$ cat config.mk
export PLATFORM = ihp-sg13g2
export DESIGN_NAME = multicycle_ctrl_flat
export DESIGN_NICKNAME = d
export VERILOG_FILES = /design/src/rtl/ctrl_pkg.sv /design/src/rtl/multicycle_ctrl_if.sv /design/src/rtl/multicycle_ctrl_op_decode.sv /design/src/rtl/multicycle_ctrl.sv /design/src/flat_wrapper.sv
export SDC_FILE = /design/constraint.sdc
export NUM_CORES = 1
export LEC_CHECK = 0
export BUFFER_PORTS_ARGS = -buffer_cell sg13g2_buf_2
export CELL_PAD_IN_SITES_DETAIL_PLACEMENT = 0
export CELL_PAD_IN_SITES_GLOBAL_PLACEMENT = 1
export CORE_ASPECT_RATIO = 1.1
export CORE_UTILIZATION = 42
export DETAILED_ROUTE_END_ITERATION = 10
export PLACE_DENSITY_LB_ADDON = 0.1
export RECOVER_POWER = 100
export SLEW_MARGIN = 20
export SYNTH_ARGS = -nofsm -noshare
export SYNTH_HDL_FRONTEND = slang
export SYNTH_HIERARCHICAL = 1
export SYNTH_SLANG_ARGS = --single-unit
$ cat constraint.sdc
create_clock -name clk -period 2.5 [get_ports clk]
set_clock_uncertainty 0.05 [all_clocks]
set_input_delay 0.5 -clock clk [delete_from_list [all_inputs] [get_ports clk]]
set_output_delay 0.5 -clock clk [all_outputs]
set_load 0.05 [all_outputs]
$ cat src/rtl/ctrl_pkg.sv
// ctrl_pkg: shared encodings for the multicycle control unit.
//   state_t     - FSM state encodings (also exported on the state port)
//   OP_*        - instruction opcodes as seen on the IR output
//   PC_*        - pc_src mux selects
//   op_class_t  - one-hot-ish class flags produced by op_decode
package ctrl_pkg;

   typedef enum logic [2:0] {
      S_IDLE   = 3'd0,
      S_FETCH  = 3'd1,
      S_DECODE = 3'd2,
      S_EXEC   = 3'd3,
      S_MEM    = 3'd4,
      S_WB     = 3'd5,
      S_HALTED = 3'd6,
      S_BAD    = 3'd7
   } state_t;

   localparam logic [3:0] OP_ALU   = 4'h0;
   localparam logic [3:0] OP_ADDI  = 4'h1;
   localparam logic [3:0] OP_LOAD  = 4'h2;
   localparam logic [3:0] OP_STORE = 4'h3;
   localparam logic [3:0] OP_BEQ   = 4'h4;
   localparam logic [3:0] OP_JMP   = 4'h5;
   localparam logic [3:0] OP_HALT  = 4'hF;

   localparam logic [1:0] PC_INC = 2'b00;
   localparam logic [1:0] PC_BR  = 2'b01;
   localparam logic [1:0] PC_JMP = 2'b10;

   typedef struct packed {
      logic is_alu;
      logic is_imm;
      logic is_load;
      logic is_store;
      logic is_beq;
      logic is_jmp;
      logic is_halt;
      logic is_illegal;
   } op_class_t;

endpackage

$ cat src/rtl/multicycle_ctrl_if.sv
// multicycle_ctrl_if: datapath-facing bundle of the control unit.
//   master: drives start/opcode/zero/mem_ready, observes control + status
//   slave : the control unit itself
interface multicycle_ctrl_if;
   logic        start;
   logic [3:0]  opcode;
   logic        zero;
   logic        mem_ready;
   logic        pc_en;
   logic [1:0]  pc_src;
   logic        ir_en;
   logic        mem_rd;
   logic        mem_wr;
   logic        alu_src;
   logic        rf_we;
   logic        rf_wsel;
   logic [2:0]  state;
   logic        halted;
   logic [15:0] retired;

   modport master (
      output start, opcode, zero, mem_ready,
      input  pc_en, pc_src, ir_en, mem_rd, mem_wr, alu_src, rf_we, rf_wsel,
             state, halted, retired
   );

   modport slave (
      input  start, opcode, zero, mem_ready,
      output pc_en, pc_src, ir_en, mem_rd, mem_wr, alu_src, rf_we, rf_wsel,
             state, halted, retired
   );
endinterface

$ cat src/rtl/multicycle_ctrl_op_decode.sv
// op_decode: maps a 4-bit opcode to instruction class flags.
//   op  in  4  opcode
//   cls out    class flags; exactly one flag is set for any op
module op_decode
   import ctrl_pkg::*;
(
   input  logic [3:0] op,
   output op_class_t  cls
);
   always_comb begin
      cls = '0;
      case (op)
         OP_ALU:   cls.is_alu     = 1'b1;
         OP_ADDI:  cls.is_imm     = 1'b1;
         OP_LOAD:  cls.is_load    = 1'b1;
         OP_STORE: cls.is_store   = 1'b1;
         OP_BEQ:   cls.is_beq     = 1'b1;
         OP_JMP:   cls.is_jmp     = 1'b1;
         OP_HALT:  cls.is_halt    = 1'b1;
         default:  cls.is_illegal = 1'b1;
      endcase
   end
endmodule

$ cat src/rtl/multicycle_ctrl.sv
// multicycle_ctrl: FSM control unit for a multicycle core.
//   clk  in   rising-edge clock
//   rst  in   synchronous active-high reset
//   bus  slave: start/opcode/zero/mem_ready in; pc/ir/mem/alu/rf controls,
//        state, halted and retired-instruction count out
// Control outputs are combinational from state, op, zero and mem_ready;
// state, op, halted and retired are registers.
module multicycle_ctrl
   import ctrl_pkg::*;
(
   input  logic             clk,
   input  logic             rst,
   multicycle_ctrl_if.slave bus
);
   state_t    st;
   logic [3:0] op;
   logic [3:0] dec_op;
   op_class_t cls;
   logic      retire;

   // op is only written at the end of DECODE, so DECODE must classify the
   // live IR opcode; every later state uses the captured copy.
   assign dec_op = (st == S_DECODE) ? bus.opcode : op;

   op_decode u_dec (.op(dec_op), .cls(cls));

   assign bus.state = st;

   // Instruction completion points.
   always_comb begin
      retire = 1'b0;
      case (st)
         S_DECODE: retire = cls.is_jmp | cls.is_illegal | cls.is_halt;
         S_EXEC:   retire = cls.is_beq;
         S_MEM:    retire = cls.is_store & bus.mem_ready;
         S_WB:     retire = 1'b1;
         default:  retire = 1'b0;
      endcase
   end

   always_comb begin
      bus.pc_en   = 1'b0;
      bus.pc_src  = PC_INC;
      bus.ir_en   = 1'b0;
      bus.mem_rd  = 1'b0;
      bus.mem_wr  = 1'b0;
      bus.alu_src = 1'b0;
      bus.rf_we   = 1'b0;
      bus.rf_wsel = 1'b0;
      case (st)
         S_FETCH: begin
            bus.mem_rd = 1'b1;
            if (bus.mem_ready) begin
               bus.ir_en = 1'b1;
               bus.pc_en = 1'b1;
            end
         end
         S_DECODE: if (cls.is_jmp) begin
            bus.pc_en  = 1'b1;
            bus.pc_src = PC_JMP;
         end
         S_EXEC: begin
            bus.alu_src = cls.is_imm | cls.is_load | cls.is_store;
            if (cls.is_beq && bus.zero) begin
               bus.pc_en  = 1'b1;
               bus.pc_src = PC_BR;
            end
         end
         S_MEM: begin
            // load/store are exclusive classes, so rd and wr never overlap
            bus.mem_rd = cls.is_load;
            bus.mem_wr = cls.is_store;
         end
         S_WB: begin
            bus.rf_we   = 1'b1;
            bus.rf_wsel = cls.is_load;
         end
         default: ;
      endcase
   end

   always_ff @(posedge clk) begin
      if (rst) begin
         st          <= S_IDLE;
         op          <= '0;
         bus.halted  <= 1'b0;
         bus.retired <= '0;
      end else begin
         if (retire) bus.retired <= bus.retired + 16'd1;
         case (st)
            S_IDLE:   if (bus.start) st <= S_FETCH;
            S_FETCH:  if (bus.mem_ready) st <= S_DECODE;
            S_DECODE: begin
               op <= bus.opcode;
               if (cls.is_halt) begin
                  st         <= S_HALTED;
                  bus.halted <= 1'b1;
               end else if (cls.is_jmp || cls.is_illegal) st <= S_FETCH;
               else st <= S_EXEC;
            end
            S_EXEC: begin
               if (cls.is_load || cls.is_store)  st <= S_MEM;
               else if (cls.is_alu || cls.is_imm) st <= S_WB;
               else st <= S_FETCH;
            end
            S_MEM:    if (bus.mem_ready) st <= cls.is_load ? S_WB : S_FETCH;
            S_WB:     st <= S_FETCH;
            S_HALTED: st <= S_HALTED;
            default:  st <= S_IDLE;
         endcase
      end
   end
endmodule

$ cat src/flat_wrapper.sv
// flat-port wrapper written by rule: the top's interface ports become plain ports
module multicycle_ctrl_flat import ctrl_pkg::*;
  (clk, rst, bus_start, bus_opcode, bus_zero, bus_mem_ready, bus_pc_en, bus_pc_src, bus_ir_en, bus_mem_rd, bus_mem_wr, bus_alu_src, bus_rf_we, bus_rf_wsel, bus_state, bus_halted, bus_retired);
  multicycle_ctrl_if bus_i ();
  input  logic clk;
  input  logic rst;
  input wire logic [$bits(bus_i.start)-1:0] bus_start;
  input wire logic [$bits(bus_i.opcode)-1:0] bus_opcode;
  input wire logic [$bits(bus_i.zero)-1:0] bus_zero;
  input wire logic [$bits(bus_i.mem_ready)-1:0] bus_mem_ready;
  output wire logic [$bits(bus_i.pc_en)-1:0] bus_pc_en;
  output wire logic [$bits(bus_i.pc_src)-1:0] bus_pc_src;
  output wire logic [$bits(bus_i.ir_en)-1:0] bus_ir_en;
  output wire logic [$bits(bus_i.mem_rd)-1:0] bus_mem_rd;
  output wire logic [$bits(bus_i.mem_wr)-1:0] bus_mem_wr;
  output wire logic [$bits(bus_i.alu_src)-1:0] bus_alu_src;
  output wire logic [$bits(bus_i.rf_we)-1:0] bus_rf_we;
  output wire logic [$bits(bus_i.rf_wsel)-1:0] bus_rf_wsel;
  output wire logic [$bits(bus_i.state)-1:0] bus_state;
  output wire logic [$bits(bus_i.halted)-1:0] bus_halted;
  output wire logic [$bits(bus_i.retired)-1:0] bus_retired;
  assign bus_i.start = bus_start;
  assign bus_i.opcode = bus_opcode;
  assign bus_i.zero = bus_zero;
  assign bus_i.mem_ready = bus_mem_ready;
  assign bus_pc_en = bus_i.pc_en;
  assign bus_pc_src = bus_i.pc_src;
  assign bus_ir_en = bus_i.ir_en;
  assign bus_mem_rd = bus_i.mem_rd;
  assign bus_mem_wr = bus_i.mem_wr;
  assign bus_alu_src = bus_i.alu_src;
  assign bus_rf_we = bus_i.rf_we;
  assign bus_rf_wsel = bus_i.rf_wsel;
  assign bus_state = bus_i.state;
  assign bus_halted = bus_i.halted;
  assign bus_retired = bus_i.retired;
  multicycle_ctrl u_core (.clk(clk), .rst(rst), .bus(bus_i));
endmodule
# After elaboration in Yosys (flattened, before gate mapping)
# Cells that the tools add are included.
# totals
input_bits	9
elab_cells	66
regBits	24
output_inout_bits	29
# op_classes
addsub	1
eq_ne	15
n_bitwise	5
mux	32
n_reduce_logical	9
# op_table
cell	count
$mux 3	7
$pmux 3 s7	1
$mux 1	17
$add 16x1->16 const B	1
$eq 3x3->1 const B	3
$eq 4x2->1 const B	2
$eq 4x3->1 const B	2
$reduce_or 7->1	1
$eq 3x2->1 const B	2
$ne 2x2->1 const B	3
$eq 4x1->1 const B	1
$eq 4x4->1 const B	1
$logic_not 4->1	1
$mux 2	2
$mux 4	1
$or 1x1->1	4
$pmux 1 s4	1
$pmux 2 s2	1
$eq 3x1->1 const B	1
$logic_not 3->1	1
$logic_or 1x1->1	3
$pmux 1 s3	1
$reduce_and 3->1	1
$pmux 1 s2	1
3 further kinds	3

# Depth between registers and ports, before layout
# Gate-level depths: netlist of the first run.
# depth
word_depth	9
ltp_mapped	12
ltp_nobuf	10

# Modules after synthesis
# Netlist of the first run, hierarchy kept.
# by_module_without_submodules
module	instances	seq_area_each_um2	area_each_um2	cells_per_inst
multicycle_ctrl	1	1175.7	2507.5	157
op_decode	1	0.0	117.9	13

# Worst setup path after synthesis of the first run
# No wires, ideal clock.
# synth_timing
kind	reg2out
startpoint	reg u_core.st[0], in the netlist u_core/bus.state[0]
endpoint	out bus_pc_en
path_buffers	2
path_slack_ns	-0.224
arrival_ns	2.174
required_ns	1.950
path_stages_with_launch	10
path_cell_list	dfrbpq_1 -> buf_8 -> buf_1 -> nor2_1 -> mux2_1 -> nand2b_1 -> nor3_1 -> inv_1 -> nor3_1 -> or3_1
# synth_lines
item	line_no	source
start: declaration	multicycle_ctrl.sv:15	state_t st;
start signal: assignment	multicycle_ctrl.sv:106	S_MEM: if (bus.mem_ready) st <= cls.is_load ? S_WB : S_FETCH;
end: declaration	flat_wrapper.sv:11	output wire logic [$bits(bus_i.pc_en)-1:0] bus_pc_en;

==> impl_metrics.py, run 1 <==
metrics = {
    "placement": {
        "place_congestion": 0.458,
        "hpwl_mm": 3.93,
        "io_buffers": 37,
    },
    "floorplanning": {
        "die_h_microns": 118,
        "row_count": 21,
        "pin_count": 38,
        "initial_core_util": 0.442,
        "tap_cells": 0,
        "die-area_sq_mm": 0.0130,
        "core_area_sq_mm": 0.00594,
        "die_x_microns": 110,
    },
    "drt": {
        "wl_per_cell_microns": 20.3,
        "dr.first_iter.drc_count": 91,
        "first_pass_iters": 4,
        "antenna_left": 0,
        "vias_per_cell": 5.64,
        "vias": 1343,
        "wl_mm": 4.83,
        "drc": 0,
    },
    "global_route": {
        "metal4_usage": 0,
        "groute.usage.overall": 0.0543,
        "grt_remaining_overflow": 0,
        "grt_busiest_layer": "Metal2",
        "grt_pass1_wl_mm": 8.03,
        "grt_antenna_before_repair": 0,
        "grt_use_metal3": 0.0764,
        "grt_start_max_net_pins": 9,
        "grtUsagemetal2": 0.151,
        "grt_pass1_vias": 1366,
    },
    "clock_network": {
        "cts_buffers": 5,
        "cts_tree": "done",
        "hold_buffers": 0,
        "path_clk_slew_ns": 0.05,
        "cts_sinks": 24,
        "clk_latency_ns": 0.19,
        "cts_max_path_buffers": 2,
        "cts-root-buf": "buf_4",
        "h-tree-depth": 2,
    },
    "logic_synthesis": {
        "synth_seq_cells": 24,
        "synth_cell_types": 27,
        "yosysTopAreaCellShare": 0.448,
        "syn_avg_cell_area_sq_um": 15.4,
        "ys.warnings.count": 5,
        "synth_top_cell_by_area": "dfrbpq_1",
        "synthCells": 170,
        "netlist_area_sq_mm": 0.00263,
        "ys_seq_area_frac": 0.448,
        "synth_area_leaders": "dfrbpq_1, a21oi_1, o21ai_1, or3_1, mux2_1",
    },
    "setup_path": {
        "r2r-start": "u_core/bus.state[1]",
        "worst_ep_arrival_time_ns": 1.72,
        "setup.worst_path.class": "reg2out",
        "start_kind": "flip-flop",
        "cp.required_ns": 1.95,
        "cp-end-kind": "output port",
        "crit_fanout": 7,
        "startpoint": "u_core/bus.state[1]",
    },
    "sta": {
        "final_hold_viol_count": 0,
        "fin_crit_sh": 0.907,
        "whs_ns": 0.241,
        "maxSlewHeadroom": 0.844,
        "finalSetupViolCount": 0,
        "worst_slew_pin_slew_ns": 0.392,
        "finalMaxSlewViolations": 0,
        "max_freq_ghz": 0.441,
        "drv_fanout": 0,
        "rsz0062_at_grt": "false",
        "setup_tns_ns": 0,
        "post-route-min-period_ns": 2.27,
    },
    "cells_and_area": {
        "nFillCells": 362,
        "nets": 249,
        "ff_latch_area_sq_mm": 0.00118,
        "multi_input_area_sq_mm": 0.00128,
        "layout-drive-gt1-share": 0.0714,
        "antenna_cells": 0,
        "syn2layout_area_growth_pct": 19.4,
    },
    "worst_hold_path": {
        "hold_path_class": "reg2reg",
        "holdCritStartpoint": "u_core/bus.halted",
    },
    "job": {
        "cap_violations": 0,
    },
    "outcome": {
        "status": "finished, final reports clean",
    },
    "power_and_ir_drop": {
        "ir_drop_uv": 2210,
        "p_per_area_mw_per_mm2": 248,
        "power_uw": 777,
        "p_leak_uw": 0.184,
    },
}
metrics by stage:
step | util | cells | setup slack, ns | area [sq um]
after floorplan | - | 193 | 0.0528 | 2800
after global placement | 0.521 | 231 | 0.280 | 3100
after detailed placement | 0.521 | 231 | 0.207 | 3100
after CTS | 0.534 | 236 | 0.139 | 3170
after global routing | 0.527 | 238 | 0.0714 | 3130
final | 0.527 | 238 | 0.233 | 3130
kinds of logic (layout without fill, tap and decap cells):
| group | count (synthesis) | count (layout) | share of synthesized area |
|---|---|---|---|
| and+or+nand+nor | 79 | 79 | 0.286 |
| AOI/OAI and AO/OA | 35 | 35 | 0.125 |
| DFF | 24 | 24 | 0.448 |
| buffers and inverters | 19 | 64 | 0.0622 |
| muxes | 7 | 7 | 0.0484 |
| xor gates and xnor gates | 5 | 5 | 0.0276 |
| other | 1 | 24 | 0.00276 |
cell usage after synthesis, drive strengths merged:
master  number
nor3        11
nand2        4
mux2         7
nand4        3
nand2b       6
a21oi       17
nand3        4
xnor2        5
or2          4
and3         1
buf          9
and2         4
and4         1
nor4         4
or3         10
nor2        17
dfrbpq      24
a221oi       2
nor2b        8
inv         10
o21ai       16
tiehi        1
nand3b       2
routing by layer:
metal	vias up	routed length, microns
Metal5	-	0
Metal4	0	15
Metal3	6	2000
Metal2	612	2810
Metal1	725	-
area by class of cell:
class | count | share of cell area
Timing Repair Buffer | 49 | 0.119
Multi-Input combinational cell | 126 | 0.409
Inverter | 10 | 0.0174
Clock buffer | 5 | 0.0232
Sequential cell | 24 | 0.375
Tie cell | 24 | 0.0556
sequential cells by signal, indices dropped and copies added (netlist names):
| register | cells |
|---|---|
| u_core/bus.state | 3 |
| u_core/bus.halted | 1 |
| u_core/bus.retired | 16 |
| u_core/op | 4 |
worst paths after layout:
path,end,slack [ns],depth (start not counted)
min reg2reg,u_core/bus.halted,0.24,2
min,u_core/bus.halted,0.24,2
max reg2reg,u_core/bus.retired[13],0.43,11
max,bus_alu_src,0.23,7
cells in the final DEF (no fill, tap or decap), drive strengths merged, types with 8 or more instances in the layout:
| cell type | netlist | routed |
|---|---|---|
| nor2b | 8 | 8 |
| nor2 | 17 | 17 |
| or3 | 10 | 10 |
| a21oi | 17 | 17 |
| buf | 9 | 54 |
| o21ai | 16 | 16 |
| nor3 | 11 | 11 |
| inv | 10 | 10 |
| dfrbpq | 24 | 24 |
| tiehi | 1 | 24 |
repair_timing:
action,in CTS,in global routing
setup endpoints to repair,0,10
gates resized for setup,0,1
setup buffers,0,2
critical path: stages, from the launching register on:
cell and delay [ns]:
dfrbpq_1 0.24, nand2b_1 0.11, nor2_2 0.16, mux2_1 0.27, nor4_1 0.31, nor3_1 0.11, nor2_1 0.09, buf_1 0.23
power breakdown:
part / internal, uW / total, uW / switching [uW]
logic: 33.3 / 90.4 / 57.1
clock network: 73.8 / 155 / 81.4
registers: 527 / 531 / 3.81
total: 634 / 777 / 142
No activity file was read; power rests on OpenSTA's default activity.
==> run 2, diff against run 1 <==
--- a/config.mk
+++ b/config.mk
@@ -9,12 +9,11 @@
 export CELL_PAD_IN_SITES_DETAIL_PLACEMENT = 0
 export CELL_PAD_IN_SITES_GLOBAL_PLACEMENT = 1
 export CORE_ASPECT_RATIO = 1.1
-export CORE_UTILIZATION = 42
+export CORE_UTILIZATION = 43
 export DETAILED_ROUTE_END_ITERATION = 10
 export PLACE_DENSITY_LB_ADDON = 0.1
 export RECOVER_POWER = 100
 export SLEW_MARGIN = 20
 export SYNTH_ARGS = -nofsm -noshare
 export SYNTH_HDL_FRONTEND = slang
-export SYNTH_HIERARCHICAL = 1
 export SYNTH_SLANG_ARGS = --single-unit
==> impl_metrics.py, run 2 <==
metrics = {
    "power_and_ir_drop": {
        "p_leak_uw": 0.203,
        "ir_drop_uv": 1330,
        "switchingPower_uw": 136,
        "p_int_uw": 619,
        "combPwrFrac": 0.092,
        "pwr-share-seq": 0.703,
        "pwr-share-clk": 0.205,
        "p_per_area_mw_per_mm2": 221,
        "switching_share": 0.180,
    },
    "setup_path": {
        "start_kind": "flip-flop",
        "cp.required_ns": 1.95,
        "path_cells": "nor2b_1 -> nor2b_1 -> o21ai_1 -> and3_1 -> or3_1 -> buf_1",
        "startpoint": "u_core.bus.state[0]",
        "cp-end-kind": "output port",
        "setup.worst_path.class": "reg2out",
        "slowest_delay_ns": 0.30,
        "crit_fanout": 8,
        "r2r-start": "u_core.bus.state[0]",
        "worst_ep_arrival_time_ns": 1.44,
        "slowest_stage": "nor2b_1",
        "cpMostUsedCell": "nor2b_1",
    },
    "global_route": {
        "grt_busiest_layer": "Metal2",
        "grt_pass1_wl_mm": 8.95,
        "grt_start_max_net_pins": 9,
        "grt_pass1_vias": 1495,
        "groute.usage.overall": 0.0555,
        "grt_remaining_overflow": 0,
        "grtUsagemetal2": 0.146,
        "metal4_usage": 0,
        "grt_antenna_before_repair": 0,
        "grt_use_metal3": 0.0818,
    },
    "floorplanning": {
        "core_area_sq_mm": 0.00663,
        "initial_core_util": 0.458,
        "tap_cells": 0,
        "row_count": 22,
        "die-area_sq_mm": 0.0142,
        "die_h_microns": 123,
        "pin_count": 38,
        "die_x_microns": 115,
    },
    "clock_network": {
        "hold_buffers": 0,
        "cts_sinks": 24,
        "h-tree-depth": 2,
        "post-cts-setup-buffer-count": 0,
        "path_clk_slew_ns": 0.04,
        "cts.repair.resized": 0,
        "cts_max_path_buffers": 2,
        "cts-root-buf": "buf_4",
        "clk_latency_ns": 0.19,
        "cts_tree": "done",
        "cts_buffers": 5,
    },
    "drt": {
        "wl_per_cell_microns": 21.4,
        "first_pass_iters": 4,
        "vias": 1508,
        "drc": 0,
        "antenna_left": 0,
        "dr.first_iter.drc_count": 76,
        "wl_mm": 5.70,
        "vias_per_cell": 5.65,
    },
    "cells_and_area": {
        "nets": 278,
        "final_cell_mix": "buf_1, nor2_1, a21oi_1, dfrbpq_1, tiehi",
        "syn2layout_area_growth_pct": 12.6,
        "final_cell_count_no_fill": 267,
        "nFillCells": 432,
        "layout-drive-gt1-share": 0.0487,
        "largest_reg_flops": 16,
        "regMostFlops": "u_core.bus.retired",
        "postLayoutCoreUtil": 0.516,
        "antenna_cells": 0,
        "final_common_cell": "buf_1",
        "fin_area_sq_mm": 0.00342,
    },
    "sta": {
        "setup_tns_ns": 0,
        "finalMaxSlewViolations": 0,
        "final_hold_viol_count": 0,
        "rsz0062_at_grt": "false",
        "drv_fanout": 0,
        "worst_slew_pin_slew_ns": 0.332,
        "fin_crit_sh": 0.795,
        "whs_ns": 0.239,
        "maxSlewHeadroom": 0.868,
        "finalSetupViolCount": 0,
        "max_freq_ghz": 0.503,
        "post-route-min-period_ns": 1.99,
    },
    "logic_synthesis": {
        "yosysTopAreaCellShare": 0.387,
        "syn_avg_cell_area_sq_um": 15.1,
        "synth_cell_types": 30,
        "synthCells": 201,
        "synth_seq_cells": 24,
        "synth_area_leaders": "dfrbpq_1, mux2_1, nor2_1, a21oi_1, a21oi_2",
        "synthTopCellsByCount": "nor2_1, dfrbpq_1, a21oi_1, mux2_1, nor2b_1",
        "ys.warnings.count": 1,
        "synthFlopType": "dfrbpq_1",
        "netlist_area_sq_mm": 0.00304,
        "synth_top_cell_by_area": "dfrbpq_1",
        "ys_seq_area_frac": 0.387,
        "yosys.cell_count.top_type": "nor2_1",
    },
    "worst_hold_path": {
        "hold_path_class": "reg2reg",
        "holdCritStartpoint": "u_core.bus.halted",
    },
    "placement": {
        "dp.cells": 262,
        "hpwl_mm": 4.56,
        "place_congestion": 0.455,
        "io_buffers": 37,
        "placed_cell_area_sq_mm": 0.00346,
    },
    "job": {
        "cap_violations": 0,
    },
    "outcome": {
        "status": "finished, final reports clean",
    },
}
-- run 2: path summary, 6_finish.rpt --
path / end / slack [ns] / cells past startpoint
min: u_core.bus.halted / 0.24 / 2
max: bus_pc_en / 0.51 / 6
max reg2reg: u_core.bus.retired[15] / 0.80 / 6
min reg2reg: u_core.bus.halted / 0.24 / 2
-- run 2: worst max-delay path, delay by kind of cell, from the launching register on --
family	cells	cell delay, ns
AOI/OAI and AO/OA	1	0.12
buffers and inverters	1	0.18
DFF	1	0.25
and+or+nand+nor	4	0.69
-- run 2: final cells by class --
| type | instances | area (sq um) | share of cell area |
|---|---|---|---|
| Clock buffer | 5 | 72.6 | 0.0212 |
| Inverter | 7 | 38.1 | 0.0111 |
| Multi-Input combinational cell | 157 | 1580 | 0.463 |
| Sequential cell | 24 | 1180 | 0.344 |
| Tie cell | 24 | 174 | 0.0509 |
| Timing Repair Buffer | 50 | 376 | 0.110 |
-- run 2: stage by stage --
step	total power (uW)	setup slack (ns)
4_1_cts	766	0.632
6_report	755	0.512
3_3_place_gp	610	0.757
3_5_place_dp	610	0.745
2_1_floorplan	590	0.470
5_1_grt	782	0.346
-- run 2: cells by family after synthesis --
family	synth area share
and+or+nand+nor	0.321
AOI/OAI and AO/OA	0.124
DFF	0.387
buffers and inverters	0.0699
muxes	0.0956
other	0.00239
-- run 2: power groups by stage --
stage	sequential (uW)	clock, uW	combinational (uW)
floorplan	544	0	46.4
global placement	538	0	72.0
detailed placement	538	0	72.1
CTS	530	163	72.3
global route	531	175	77.0
finish	531	155	69.3
-- run 2: routing by layer --
layer	part of all wire	wire [microns]
Metal2	0.57	3240
Metal3	0.41	2360
Metal4	0.019	109
Metal5	0	0
==> run 3, diff against run 2 <==
--- a/config.mk
+++ b/config.mk
@@ -5,11 +5,12 @@
 export SDC_FILE = /design/constraint.sdc
 export NUM_CORES = 1
 export LEC_CHECK = 0
+export ABC_AREA = 1
 export BUFFER_PORTS_ARGS = -buffer_cell sg13g2_buf_2
 export CELL_PAD_IN_SITES_DETAIL_PLACEMENT = 0
 export CELL_PAD_IN_SITES_GLOBAL_PLACEMENT = 1
 export CORE_ASPECT_RATIO = 1.1
-export CORE_UTILIZATION = 43
+export CORE_UTILIZATION = 41
 export DETAILED_ROUTE_END_ITERATION = 10
 export PLACE_DENSITY_LB_ADDON = 0.1
 export RECOVER_POWER = 100
==> constraint.sdc (replaced) <==
create_clock -name clk -period 2 [get_ports clk]
set_clock_uncertainty 0.05 [all_clocks]
set_input_delay 0.4 -clock clk [delete_from_list [all_inputs] [get_ports clk]]
set_output_delay 0.4 -clock clk [all_outputs]
set_load 0.05 [all_outputs]
==> impl_metrics.py, run 3 <==
metrics = {
    "setup_path": {
        "cp.required_ns": 1.55,
        "start_kind": "flip-flop",
        "path_cells": "nor2_2 -> nand3_1 -> nand2_2 -> nand2_2 -> nor2_1 -> inv_1 -> nor2b_1 -> inv_1 -> o21ai_1 -> buf_2",
        "crit_buf_inv": 3,
        "setup.worst_path.class": "reg2out",
        "worst_ep_arrival_time_ns": 1.38,
        "slowest_stage": "dfrbpq_1",
        "path_delay_family": "simple AND/OR/NAND/NOR gates",
        "slowest_delay_ns": 0.23,
        "crit_fanout": 6,
        "cp-end-kind": "output port",
    },
    "global_route": {
        "grt_start_max_net_pins": 9,
        "grt_pass1_vias": 1335,
        "groute.usage.overall": 0.0526,
        "grt_pass1_wl_mm": 7.62,
        "grt_remaining_overflow": 0,
        "grt_antenna_before_repair": 0,
    },
    "clock_network": {
        "path_clk_slew_ns": 0.04,
        "cts.repair.resized": 0,
        "hold_buffers": 0,
        "cts_tree": "done",
        "post-cts-setup-buffer-count": 0,
        "cts_max_path_buffers": 2,
        "h-tree-depth": 2,
        "cts_sinks": 24,
        "cts-root-buf": "buf_4",
        "cts_buffers": 5,
        "clk_latency_ns": 0.19,
    },
    "cells_and_area": {
        "nets": 268,
        "regMostFlops": "u_core.bus.retired",
        "fin_area_sq_mm": 0.00307,
        "syn2layout_area_growth_pct": 18.5,
        "largest_reg_flops": 16,
        "final_cell_mix": "inv_1, buf_1, nor2_1, dfrbpq_1, tiehi",
        "antenna_cells": 0,
        "final_cell_count_no_fill": 257,
        "final_common_cell": "inv_1",
        "layout-drive-gt1-share": 0.109,
    },
    "floorplanning": {
        "die-area_sq_mm": 0.0131,
        "core_area_sq_mm": 0.00598,
        "die_h_microns": 118,
        "initial_core_util": 0.433,
        "pin_count": 38,
        "tap_cells": 0,
        "die_x_microns": 111,
        "row_count": 21,
    },
    "logic_synthesis": {
        "synth_top_cell_by_area": "dfrbpq_1",
        "synth_area_leaders": "dfrbpq_1, nor2_1, inv_1, nand3_1, nor3_1",
        "synth_cell_types": 22,
        "ys.warnings.count": 1,
        "yosysTopAreaCellShare": 0.454,
        "synthTopCellsByCount": "inv_1, nor2_1, dfrbpq_1",
        "synthFlopType": "dfrbpq_1",
        "netlist_area_sq_mm": 0.00259,
        "yosys.cell_count.top_type": "inv_1",
        "synth_seq_cells": 24,
        "ys_seq_area_frac": 0.454,
        "syn_avg_cell_area_sq_um": 13.6,
        "synthCells": 191,
    },
    "power_and_ir_drop": {
        "ir_drop_uv": 1870,
        "p_per_area_mw_per_mm2": 453,
        "p_leak_uw": 0.186,
    },
    "placement": {
        "place_ws_ns": 0.274,
        "hpwl_mm": 3.89,
        "placed_cell_area_sq_mm": 0.00309,
        "place_congestion": 0.491,
        "io_buffers": 37,
        "dp.cells": 252,
    },
    "drt": {
        "first_pass_iters": 4,
        "wl_per_cell_microns": 18.2,
        "wl_mm": 4.67,
        "route.metal3.wl_mm": 2.04,
        "dr.first_iter.drc_count": 65,
        "vias": 1290,
        "antenna_left": 0,
        "metal2_length_mm": 2.60,
        "wl_metal4_microns": 30,
        "drc": 0,
        "vias_per_cell": 5.02,
    },
    "sta": {
        "max_freq_ghz": 0.548,
        "finalMaxSlewViolations": 0,
        "setup_tns_ns": 0,
        "final_hold_viol_count": 0,
        "rsz0062_at_grt": "false",
        "fin_ws_ns": 0.174,
        "fin_crit_sh": 0.913,
        "maxSlewHeadroom": 0.898,
        "drv_fanout": 0,
        "finalSetupViolCount": 0,
        "post-route-min-period_ns": 1.83,
        "worst_slew_pin_slew_ns": 0.255,
    },
    "job": {
        "cap_violations": 0,
    },
    "outcome": {
        "status": "finished, final reports clean",
    },
    "worst_hold_path": {
        "hold_path_class": "reg2reg",
    },
}
-- run 3: cell families after synthesis --
kind of cell,synth area share
buffers and inverters,0.0862
flip-flops,0.454
AND/OR/NAND/NOR,0.401
other,0.00280
AO/OA/AOI/OAI,0.0561
-- run 3: layout make-up --
cell class | count | area [sq um]
clock buffer | 5 | 72.6
fill | 391 | 2910
inverter | 34 | 185
multi-input combinational | 129 | 1140
sequential | 24 | 1180
tie | 24 | 174
timing repair buffer | 41 | 318
-- run 3: worst paths after layout --
path | from | cells past startpoint | to | slack (ns)
worst max-delay path | u_core.bus.state[2] | 10 | bus_mem_rd | 0.17
worst min-delay path | u_core.bus.halted | 2 | u_core.bus.halted | 0.25
worst max register to register | u_core.bus.state[2] | 12 | u_core.bus.retired[15] | 0.26
worst min register to register | u_core.bus.halted | 2 | u_core.bus.halted | 0.25
-- run 3: power by group --
part           internal (uW)  switching [uW]
clock network           92.2            99.6
registers                719            24.1
logic                    125             330
total                    936             454
-- run 3: tightest hold or removal path: stages, from the launching register on --
cell and delay [ns]:
dfrbpq_1 0.18, inv_1 0.03, a21oi_1 0.05
-- run 3: per-layer routing --
layer | GRT usage | part of all wire | vias to the layer above
Metal4 | 0 | 0.0064 | 0
Metal1 | - | - | 736
Metal2 | 0.135 | 0.56 | 543
Metal3 | 0.0818 | 0.44 | 11
Metal5 | 0 | 0 | -
-- run 3: stage by stage --
step,utilization,hold slack [ns],power (uW)
after floorplan,-,0.297,1120
after CTS,0.529,0.254,1430
after detailed placement,0.517,0.240,1230
after global routing,0.513,0.279,1470
after global placement,0.517,0.234,1230
final,0.513,0.246,1390
